## config.mk

```make
export PLATFORM = asap7
export DESIGN_NAME = dram_ctrl
export DESIGN_NICKNAME = d
export VERILOG_FILES = /design/src/rtl/dram_ctrl.sv
export SDC_FILE = /design/constraint.sdc
export NUM_CORES = 1
export LEC_CHECK = 0
export ABC_AREA = 1
export BUFFER_PORTS_ARGS = -buffer_cell BUFx2_ASAP7_75t_R
export CAP_MARGIN = 25
export CORE_MARGIN = 3
export CORE_UTILIZATION = 30
export CORNER = TC
export DETAILED_ROUTE_END_ITERATION = 8
export GPL_TIMING_DRIVEN = 1
export PLACE_DENSITY = 0.53
export SKIP_LAST_GASP = 1
export SYNTH_ARGS = -nofsm -noshare
export SYNTH_HDL_FRONTEND = slang
export SYNTH_SLANG_ARGS = --single-unit
```

## constraint.sdc

```tcl
# times in ps, capacitances in fF
create_clock -name sysClk -period 400 [get_ports sysClk]
set_input_delay 40 -clock sysClk [delete_from_list [all_inputs] [get_ports sysClk]]
set_output_delay 40 -clock sysClk [all_outputs]
set_load 5 [all_outputs]
```

## src/rtl/dram_ctrl.sv

```systemverilog
// rtl/dram_ctrl.sv - FPM DRAM controller with CAS-before-RAS refresh
//
// Responder-side controller for a 32-bit FPM SIMM. A decoded CPU cycle
// (ramCEn low) is turned into a RAS/CAS sequence and then acknowledged with
// ramACKn. Refresh is generated internally and takes priority over new cycles.
//
// Ports:
//   sysClk, sysRESETn        clock, asynchronous active-low reset
//   ramCEn, cpuRWn, cpuSIZ   decoded RAM select, direction, 68030 size
//   cpuAddr, cpuAddrLo       CPU A[2*ROW_BITS+1:2] (row = high half), A[1:0]
//   dramAddr, dramRASn,      multiplexed address and strobes to the SIMM
//   dramCASn, dramWEn        (dramCASn[3] = D31:24)
//   ramACKn                  cycle acknowledge back to the bus controller
//   refBusy                  high while a refresh sequence is in progress
module dram_ctrl #(
  parameter int ROW_BITS       = 11,
  parameter int RAS_CAS        = 1,
  parameter int CAS_WIDTH      = 2,
  parameter int PRECHARGE      = 2,
  parameter int REFRESH_PERIOD = 390,
  parameter int REFRESH_WIDTH  = 3
) (
  input  logic                  sysClk,
  input  logic                  sysRESETn,
  input  logic                  ramCEn,
  input  logic                  cpuRWn,
  input  logic [1:0]            cpuSIZ,
  input  logic [2*ROW_BITS-1:0] cpuAddr,
  input  logic [1:0]            cpuAddrLo,
  output logic [ROW_BITS-1:0]   dramAddr,
  output logic                  dramRASn,
  output logic [3:0]            dramCASn,
  output logic                  dramWEn,
  output logic                  ramACKn,
  output logic                  refBusy
);

  localparam int REF_W = (REFRESH_PERIOD > 2) ? $clog2(REFRESH_PERIOD) : 1;
  localparam logic [REF_W-1:0] REF_RELOAD = REF_W'(REFRESH_PERIOD - 1);
  localparam logic [7:0] RAS_CAS_LD = 8'(RAS_CAS - 1);
  localparam logic [7:0] CAS_W_LD   = 8'(CAS_WIDTH - 1);
  localparam logic [7:0] PRE_LD     = 8'(PRECHARGE - 1);
  localparam logic [7:0] REF_W_LD   = 8'(REFRESH_WIDTH - 1);

  typedef enum logic [2:0] {
    IDLE, ROW, COL, ACK, PRE, REF1, REF2, REF3
  } state_t;

  state_t             state;
  logic [7:0]         holdCnt;
  logic [REF_W-1:0]   refCnt;
  logic               refPend;
  logic               refExpire;
  logic               refNow;
  logic [3:0]         laneEn;
  logic               s1, s0, a1, a0;

  assign s1 = cpuSIZ[1];
  assign s0 = cpuSIZ[0];
  assign a1 = cpuAddrLo[1];
  assign a0 = cpuAddrLo[0];

  // 68030 byte-lane enables for writes; [3] is the upper byte (D31:24).
  assign laneEn[3] = ~a1 & ~a0;
  assign laneEn[2] = (~a1 & a0) | (~a1 & ~s0) | (~a1 & s1);
  assign laneEn[1] = (a1 & ~a0) | (~a1 & ~s0 & ~s1) | (~a1 & s1 & s0) | (~a1 & a0 & ~s0);
  assign laneEn[0] = (a1 & a0) | (a0 & s0 & s1) | (~s0 & ~s1) | (a1 & s1);

  // An expiry in the same clock as an IDLE request still wins, so a refresh
  // colliding with a falling ramCEn is served first.
  assign refExpire = (refCnt == '0);
  assign refNow    = refPend | refExpire;

  always_ff @(posedge sysClk or negedge sysRESETn) begin
    if (!sysRESETn) begin
      state    <= IDLE;
      holdCnt  <= '0;
      refCnt   <= REF_RELOAD;
      refPend  <= 1'b0;
      dramAddr <= '0;
      dramRASn <= 1'b1;
      dramCASn <= 4'hF;
      dramWEn  <= 1'b1;
      ramACKn  <= 1'b1;
      refBusy  <= 1'b0;
    end else begin
      refCnt <= refExpire ? REF_RELOAD : refCnt - 1'b1;

      // Entering REF1 consumes the pending request (including one expiring now);
      // a further expiry while pending is simply absorbed.
      if (state == IDLE && refNow) begin
        refPend <= 1'b0;
      end else if (refExpire) begin
        refPend <= 1'b1;
      end

      case (state)
        IDLE: begin
          if (refNow) begin
            state    <= REF1;
            refBusy  <= 1'b1;
            dramCASn <= 4'h0;
            dramWEn  <= 1'b1;
          end else if (!ramCEn) begin
            state    <= ROW;
            holdCnt  <= RAS_CAS_LD;
            dramAddr <= cpuAddr[2*ROW_BITS-1:ROW_BITS];
            dramRASn <= 1'b0;
            dramWEn  <= cpuRWn;
          end
        end
        ROW: begin
          if (ramCEn) begin
            // CPU abandoned the cycle: drop everything, no acknowledge.
            state    <= PRE;
            holdCnt  <= PRE_LD;
            dramRASn <= 1'b1;
            dramCASn <= 4'hF;
            dramWEn  <= 1'b1;
          end else if (holdCnt == '0) begin
            state    <= COL;
            holdCnt  <= CAS_W_LD;
            dramAddr <= cpuAddr[ROW_BITS-1:0];
            dramCASn <= cpuRWn ? 4'h0 : ~laneEn;
          end else begin
            holdCnt <= holdCnt - 1'b1;
          end
        end
        COL: begin
          if (ramCEn) begin
            state    <= PRE;
            holdCnt  <= PRE_LD;
            dramRASn <= 1'b1;
            dramCASn <= 4'hF;
            dramWEn  <= 1'b1;
          end else if (holdCnt == '0) begin
            state   <= ACK;
            ramACKn <= 1'b0;
          end else begin
            holdCnt <= holdCnt - 1'b1;
          end
        end
        ACK: begin
          if (ramCEn) begin
            state    <= PRE;
            holdCnt  <= PRE_LD;
            ramACKn  <= 1'b1;
            dramRASn <= 1'b1;
            dramCASn <= 4'hF;
            dramWEn  <= 1'b1;
          end
        end
        PRE: begin
          if (holdCnt == '0) begin
            state   <= IDLE;
            refBusy <= 1'b0;
          end else begin
            holdCnt <= holdCnt - 1'b1;
          end
        end
        REF1: begin
          // CAS has been low for one clock; now drop RAS for the CBR cycle.
          state    <= REF2;
          holdCnt  <= REF_W_LD;
          dramRASn <= 1'b0;
        end
        REF2: begin
          if (holdCnt == '0) begin
            state    <= REF3;
            dramRASn <= 1'b1;
            dramCASn <= 4'hF;
          end else begin
            holdCnt <= holdCnt - 1'b1;
          end
        end
        REF3: begin
          state   <= PRE;
          holdCnt <= PRE_LD;
        end
        default: state <= IDLE;
      endcase
    end
  end

endmodule

```

==> metrics.yaml, run 1 <==
cts_made_buffers: 5
yosysSeqAreaShare: 0.377
cp_common_cell: "OAI21x1"
vdd_drop_max_mv: 3.43
clk_latency_ps: 59
coreArea_sq_um: 131
maxCapViolCount: 0
io_buffers: 48
finClkSkew_ps: 4.83
min_path_cells: 3
cts_max_path_buffers: 2
finalPower_mw: 0.751
reg2regPathDepth: 8
routed_wl_microns: 837
cts.sinks: 40
dp_worst_setup_slack_ps: 71.0
setup_violations: 0
io_pins: 49
first_iter_violations: 63
synth-simple-area-share: 0.300
diodes: 0
clockRootBuffer: "BUFx4"
drtAntennaViolNets: 0
crit_arrival_ps: 383
fillers: 688
maxSlewViolCount: 0
reg2reg_from: "state[1]"
initial_core_util: 0.307
netlist_area_sq_um: 40.2
slew_headroom: 0.367
ff2ff_setup_slack_ps: 66
synth-seq-cells: 40
fin_nets: 424
final-seq-area_sq_um: 15.2
min-delay-start: "cpuAddr[21]"
critPathSlowestCell: "DFFASRHQNx1"
area_growth_pct: 19.1
stdcell_area_sq_um: 47.9
die_area_sq_um: 309
cts-resized-gates: 0
critPathMaxStageDelay_ps: 93
gr-usage-all-layers: 0.0336
drc: 0
cp-end-kind: "flip-flop"
dpl-instance-area_sq_um: 47.2
grt_pass1_vias: 2564
vias: 2730
first_pass_iters: 4
clock.fmax_ghz: 3.00
htree_levels: 2
grt_pass1_wl_microns: 1330
cts_tree: "built"
required_ps: 450
post-route-min-period_ps: 334
path_cells: "INVx3, NOR2x2, NAND2x2, OAI21x1, AO21x1, BUFx3, NAND2x1, OAI21x1"
rsz0062_at_grt: "false"
ys_types: 26
die_h_microns: 17.6
gp_congestion: 0.588
leakagePower_nw: 31.1
cp_max_fo: 22
hold_class: "input port to flip-flop"
overflow: 0
status: "complete, no violations"
hold_viol: 0
placementRows: 42
hold_path_end: "dramAddr[10]"
cts_hold_buf: 0
synth_comb_area_leader: "simple AND/OR/NAND/NOR gates"
synthXorXnorAreaFrac: 0.0159
fin_util: 0.366
synthAdderAreaFrac: 0
clk_pin_slew_ps: 27
powerDensity_nw_per_um2: 15700
min_period_over_period: 0.834
tightest_slew_ps: 203
wire_per_inst_microns: 1.75
grt_max_degree: 41
viasPerCell: 5.70
critPathKind: "flip-flop to flip-flop"
hold_ws_ps: 1.83
cts_setup_buffers: 0
setup_slack_ps: 66.4
tns_ps: 0
multiInputGateArea_sq_um: 22.0
fp.dieW_microns: 17.6
syn_area_per_cell_sq_um: 0.132
dp.cells: 471
r2r_end: "dramAddr[0]"
synth-compound-area-share: 0.230
drive_gt1_frac: 0.246
worst_setup_path_start_kind: "flip-flop"
synthCells: 305
dp_hpwl_microns: 689
stdcell_count: 479
ys_warn_count: 1
[how the worst max path moves through the flow]
stage	from	endpoint	slack, ps
final	state[1]	dramAddr[0]	66
after floorplan	state[0]	holdCnt[3]	111
after CTS	state[1]	dramAddr[7]	67
after detailed placement	state[1]	state[1]	71
after global placement	state[1]	state[0]	73
after global routing	state[1]	dramAddr[7]	51
[cells by family (layout without fill, tap and decap cells)]
group | count (synthesis) | count (layout)
xor gates and xnor gates | 4 | 4
buffers and inverters | 54 | 105
other | 1 | 40
DFF | 40 | 40
AOI/OAI and AO/OA | 83 | 83
and+or+nand+nor | 123 | 123
[area by class of cell]
class / count / area share
Sequential cell: 40 / 0.316
Timing Repair Buffer: 52 / 0.0803
Tap cell: 84 / 0.0511
Clock inverter: 3 / 0.00456
Multi-Input combinational cell: 210 / 0.458
Clock buffer: 5 / 0.0106
Inverter: 45 / 0.0420
Tie cell: 40 / 0.0365
[power by group]
| part | internal, mW | leakage, nW | total (mW) | switching [mW] |
|---|---|---|---|---|
| sequential | 0.160 | 6.78 | 0.186 | 0.0266 |
| clock | 0.0257 | 0.827 | 0.0668 | 0.0411 |
| combinational | 0.170 | 23.5 | 0.498 | 0.328 |
[layer usage]
metal  GRT usage  routed length, microns  vias up
M7             0                       0        -
M5        0.0105                      36        0
M6             0                       0        0
M1             -                       -     1106
M2        0.0782                     371     1481
M4        0.0145                      65       25
M3        0.0610                     364      118
[cell usage after synthesis]
master,count,area [sq um]
NAND2x2,7,1.02
AND2x2,8,0.700
INVx3,1,0.0729
BUFx3,1,0.0875
TIEHIx1,1,0.0437
BUFx4f,1,0.117
INVx2,1,0.0583
NAND3x2,1,0.292
NOR3x1,3,0.481
BUFx6f,2,0.292
OAI22x1,2,0.292
INVx1,43,1.88
OR2x2,5,0.437
AOI21x1,26,3.03
NOR2x1,23,2.01
AO21x1,15,1.31
BUFx2,4,0.292
BUFx12f,1,0.262
OA21x2,4,0.408
AND3x1,19,1.66
NAND3x1,2,0.321
NOR2x2,6,0.875
NAND2x1,49,4.29
DFFASRHQNx1,40,15.2
XOR2x2,4,0.642
OAI21x1,36,4.20
[flip-flops by register name, summed over array words and instances (netlist names)]
name / flops
dramAddr: 11
dramCASn: 4
dramRASn: 1
dramWEn: 1
holdCnt: 8
ramACKn: 1
refBusy: 1
refCnt: 9
refPend: 1
state: 3
[placed cells by master (no fill, tap or decap), drive strengths merged, types with 5 or more instances in the layout]
master / instances
AND3: 19
NOR2: 29
AO21: 15
DFFASRHQN: 40
NAND2: 56
INV: 48
OR2: 5
AND2: 8
AOI21: 26
OAI21: 36
BUF: 57
TIEHI: 40
[critical path: cells and delay by family (launching register included)]
| family | cells | cell delay, ps |
|---|---|---|
| AOI/OAI and AO/OA | 3 | 50 |
| DFF | 1 | 93 |
| and+or+nand+nor | 3 | 99 |
| buffers and inverters | 2 | 72 |
Power figures use the tool's default switching activity.
==> run 2: changes to the inputs <==
--- a/config.mk
+++ b/config.mk
@@ -13,7 +13,7 @@
 export CORNER = TC
 export DETAILED_ROUTE_END_ITERATION = 8
 export GPL_TIMING_DRIVEN = 1
-export PLACE_DENSITY = 0.53
+export PLACE_DENSITY = 0.55
 export SKIP_LAST_GASP = 1
 export SYNTH_ARGS = -nofsm -noshare
 export SYNTH_HDL_FRONTEND = slang
==> constraint.sdc (replaced) <==
# times in ps, capacitances in fF
create_clock -name sysClk -period 287 [get_ports sysClk]
set_input_delay 28.7 -clock sysClk [delete_from_list [all_inputs] [get_ports sysClk]]
set_output_delay 28.7 -clock sysClk [all_outputs]
set_load 5 [all_outputs]
==> run 2 against run 1 <==
Effect of this change: register-to-register slack worse by 56 ps; hold slack better by 1.1 ps; sequential share of layout area is 2.4 points lower; clock skew is 1.3 ps lower; design area is 8.4% higher; critical path type unchanged; flip-flop and latch count is the same.
==> metrics.yaml, run 2 (synthesis results as in run 1) <==
crit_arrival_ps: 329
required_ps: 339
wire_per_inst_microns: 1.64
maxSlewViolCount: 0
vias: 2882
fin_nets: 470
cts_max_path_buffers: 2
io_buffers: 48
coreArea_sq_um: 131
critPathKind: "flip-flop to flip-flop"
overflow: 0
slew_headroom: 0.510
clock.fmax_ghz: 3.61
stdcell_count: 524
vdd_drop_max_mv: 3.82
setup_violations: 0
clockRootBuffer: "BUFx4"
placementRows: 42
wl_m3_microns: 375
gp_congestion: 0.564
viasPerCell: 5.50
powerDensity_nw_per_um2: 21500
switchingPower_mw: 0.564
layout_common_cells: "61 x BUFx2, 48 x NAND2x1, 42 x INVx1, 40 x DFFASRHQNx1, 40 x TIEHIx1"
switching_share: 0.505
grt_max_degree: 31
first_iter_violations: 42
grt_pass1_wl_microns: 1370
pwr-share-clk: 0.081
cts_made_buffers: 5
drive_gt1_frac: 0.327
htree_levels: 2
p_seq_frac: 0.221
fin_util: 0.396
top_regs: "dramAddr x11, refCnt x9, holdCnt x8"
diodes: 0
drtAntennaViolNets: 0
cp-end-kind: "flip-flop"
fp.dieW_microns: 17.6
dp_hpwl_microns: 702
wl_m4_microns: 56
die_h_microns: 17.6
largest_register_ffs: 11
rsz0062_at_grt: "false"
worst_setup_path_start_kind: "flip-flop"
clk_latency_ps: 57
cts.sinks: 40
p_comb_frac: 0.698
hold_viol: 0
cp_max_fo: 22
clk_pin_slew_ps: 25
p_int_mw: 0.552
mostFrequentLayoutCell: "BUFx2"
routed_wl_microns: 859
hold_ws_ps: 2.97
post-route-min-period_ps: 277
initial_core_util: 0.307
finClkSkew_ps: 3.50
maxCapViolCount: 0
finalPower_mw: 1.12
die_area_sq_um: 309
leakagePower_nw: 37.4
area_growth_pct: 29.1
io_pins: 49
first_pass_iters: 4
tightest_slew_ps: 157
top_register: "dramAddr"
drc: 0
gr-usage-all-layers: 0.0346
wirelength_m2_microns: 390
status: "complete, no violations"
fillers: 686
grt_pass1_vias: 2734
cts_tree: "built"
dp.cells: 490
hold_class: "input port to flip-flop"
min_period_over_period: 0.965
==> run 2: cell count changes in the layout (fill, tap and decap cells not counted), sizes merged <==
cell  before  now
INV       48   47
BUF       57  103
==> run 2: worst max-delay path: stages (launching register included) <==
cell and delay [ps]:
DFFASRHQNx1 74, NAND2x2 25, NOR2x2 19, NAND3x2 25, NAND2x2 23, AO21x1 30, BUFx10 31, NAND2x1 22
OAI21x1 13
==> run 2: power groups by stage <==
stage / Combinational (mW) / Clock (mW) / Sequential, mW
3_3_place_gp: 0.748 / 0 / 0.252
5_1_grt: 0.825 / 0.0988 / 0.249
3_5_place_dp: 0.751 / 0 / 0.252
6_report: 0.779 / 0.0906 / 0.246
4_1_cts: 0.756 / 0.0947 / 0.247
2_1_floorplan: 0.609 / 0 / 0.261
==> run 2: per-layer routing <==
metal	part of all wire	global-route usage	up-vias
M3	0.44	0.0632	100
M6	0	0	0
M2	0.45	0.0805	1559
M7	0	0	-
M5	0.042	0.0109	0
M4	0.065	0.0141	26
M1	-	-	1197
==> run 2: layout make-up <==
class                      instances  area (sq um)  area share
tap                               84          2.45      0.0472
clock buffer                       5         0.510     0.00983
timing repair buffer              98          7.86       0.151
multi-input combinational        210          22.0       0.424
sequential                        40          15.2       0.292
tie                               40          1.75      0.0337
inverter                          45          2.03      0.0390
clock inverter                     2         0.146     0.00281
==> run 2: worst paths after layout <==
check | to | slack (ps) | depth (start not counted) | start
setup / recovery | dramAddr[7] | 10 | 8 | refCnt[1]
hold / removal | dramAddr[0] | 3 | 4 | cpuAddr[0]
setup reg to reg | dramAddr[7] | 10 | 8 | refCnt[1]
hold reg to reg | dramCASn[1] | 65 | 3 | dramCASn[1]
max in group asynchronous | dramAddr[10] | 185 | 3 | sysRESETn
min in group asynchronous | refCnt[6] | 8 | 2 | sysRESETn
==> run 2: through the flow <==
stage               area [sq um]  setup TNS [ps]  setup slack [ps]
floorplan                   42.0               0              1.39
global placement            49.0               0              2.21
detailed placement          49.0           -6.96             -1.41
CTS                         50.7               0              3.52
global route                51.9               0             0.771
finish                      51.9               0              10.1
==> run 2: timing repair <==
action,in CTS,in global routing
setup buffers,1,13
setup endpoints to repair,5,19
cloned,0,0
pin swaps,0,5
hold endpoints to repair,24,0
gates resized for setup,0,2
hold buffers,13,0
==> run 3: changes to the inputs <==
--- a/config.mk
+++ b/config.mk
@@ -11,6 +11,7 @@
 export CORE_MARGIN = 3
 export CORE_UTILIZATION = 30
 export CORNER = TC
+export CTS_CLUSTER_DIAMETER = 5
 export DETAILED_ROUTE_END_ITERATION = 8
 export GPL_TIMING_DRIVEN = 1
 export PLACE_DENSITY = 0.55
==> constraint.sdc (replaced) <==
# times in ps, capacitances in fF
create_clock -name sysClk -period 287 [get_ports sysClk]
set_input_delay 14.35 -clock sysClk [delete_from_list [all_inputs] [get_ports sysClk]]
set_output_delay 14.35 -clock sysClk [all_outputs]
set_load 5 [all_outputs]
==> run 3 against run 2 <==
Effect of this change: the run now ends with negative hold slack unresolved; fmax rose by 0.71%; highest routed layer unchanged; die area did not move; cell count rose by 4.8%; first-iteration DRC count rose by 24%; core utilization rose by 1.5 points; critical path depth fell by 1; design area rose by 3.8%.
==> metrics.yaml, run 3 (synthesis results as in run 1) <==
clk_latency_ps: 58
crit_buf_inv: 1
mostFrequentLayoutCell: "BUFx2"
top_register: "dramAddr"
io_pins: 49
initial_core_util: 0.307
required_ps: 327
fin_nets: 494
gr-usage-all-layers: 0.0366
crit_arrival_ps: 315
cts.sinks: 40
rsz0062_at_grt: "false"
min_period_over_period: 0.958
cp_common_cell: "NAND2x2"
setup_slack_ps: 12.1
critPathMaxStageDelay_ps: 76
tns_ps: 0
dp_hpwl_microns: 720
layout_common_cells: "86 x BUFx2, 49 x NAND2x1, 42 x INVx1, 40 x DFFASRHQNx1, 40 x TIEHIx1"
die_h_microns: 17.6
powerDensity_nw_per_um2: 21500
die_area_sq_um: 309
cts_made_buffers: 5
status: "finished, violations left"
leakagePower_nw: 39.4
path_cells: "NAND2x2, NOR2x2, NAND3x2, NAND2x2, AO21x2, BUFx4f, OAI21x1"
first_iter_violations: 52
routed_wl_microns: 917
ff2ff_setup_slack_ps: 12
grt_pass1_vias: 2928
diodes: 0
area_growth_pct: 34.0
vdd_drop_max_mv: 4.46
post-route-min-period_ps: 275
clk_pin_slew_ps: 25
clockRootBuffer: "BUFx4"
htree_levels: 2
slew_headroom: 0.749
drtAntennaViolNets: 0
maxSlewViolCount: 0
placementRows: 42
finClkSkew_ps: 3.34
hold_class: "input port to async pin"
wire_per_inst_microns: 1.67
cp-end-kind: "flip-flop"
vias: 3105
grt_pass1_wl_microns: 1460
gp_congestion: 0.557
top_regs: "dramAddr x11, refCnt x9, holdCnt x8"
largest_register_ffs: 11
fp.dieW_microns: 17.6
hold_ws_ps: -0.333
violations: "negative hold slack"
hold_viol: 3
critPathKind: "flip-flop to flip-flop"
drc: 0
coreArea_sq_um: 131
worst_setup_path_start_kind: "flip-flop"
cts_max_path_buffers: 2
viasPerCell: 5.66
first_pass_iters: 4
grt_max_degree: 20
cp_max_fo: 8
setup_violations: 0
io_buffers: 48
drive_gt1_frac: 0.363
tightest_slew_ps: 80.3
cp_top_family: "simple AND/OR/NAND/NOR gates"
overflow: 0
maxCapViolCount: 0
dp_worst_setup_slack_ps: 2.16
clock.fmax_ghz: 3.64
critPathSlowestCell: "DFFASRHQNx1"
cts_tree: "built"
## run 3: cell types whose count changed in the layout (fill, tap and decap cells not counted), sizes merged
cell	delta
BUF	+25
## run 3: worst min-delay path, stage by stage
cell   delay [ps]
BUFx2          13
BUFx2          16
BUFx2          40
## run 3: repair_timing
| item | 4_1_cts | 5_1_grt |
|---|---|---|
| setup buffers | 0 | 7 |
| resized for setup | 0 | 3 |
| endpoints found under the hold margin | 34 | 0 |
| hold buffers | 38 | 0 |
| endpoints found under the setup margin | 0 | 23 |
## run 3: where the power goes
part / total, mW / leakage, nW / internal [mW] / switching (mW)
registers: 0.246 / 6.78 / 0.222 / 0.0234
logic: 0.807 / 31.5 / 0.314 / 0.493
clock network: 0.106 / 1.04 / 0.0469 / 0.0594
## run 3: per-stage QoR
| step | instance area [sq um] | total power [mW] | utilization | hold slack, ps | std cells |
|---|---|---|---|---|---|
| 6_report | 53.9 | 1.16 | 0.411 | -0.333 | 549 |
| 4_1_cts | 53.1 | 1.15 | 0.405 | 1.08 | 541 |
| 5_1_grt | 53.9 | 1.21 | 0.411 | 2.01 | 549 |
| 2_1_floorplan | 42.0 | 0.870 | - | -12.3 | 344 |
| 3_3_place_gp | 49.4 | 1.01 | 0.377 | 37.8 | 495 |
| 3_5_place_dp | 49.4 | 1.02 | 0.377 | 37.4 | 495 |
## run 3: worst paths after layout
path | from | end | cells past startpoint
max | refCnt[1] | dramAddr[5] | 7
min | sysRESETn | ramACKn | 3
max reg2reg | refCnt[1] | dramAddr[5] | 7
min reg2reg | dramCASn[1] | dramCASn[1] | 3
max in group asynchronous | sysRESETn | dramAddr[2] | 4
min in group sysClk | cpuAddr[10] | dramAddr[10] | 5
## run 3: layout make-up
cell class                 instances  area (sq um)
clock buffer                       6         0.685
clock inverter                     2         0.175
fill                             671          77.1
inverter                          45          2.03
multi-input combinational        210          22.0
sequential                        40          15.2
tap                               84          2.45
tie                               40          1.75
timing repair buffer             122          9.68
## run 3: per-layer routing
| layer | track usage | wire, microns |
|---|---|---|
| M5 | 0.0112 | 39 |
| M2 | 0.0840 | 387 |
| M7 | 0 | 0 |
| M4 | 0.0159 | 79 |
| M6 | 0 | 0 |
| M3 | 0.0676 | 411 |
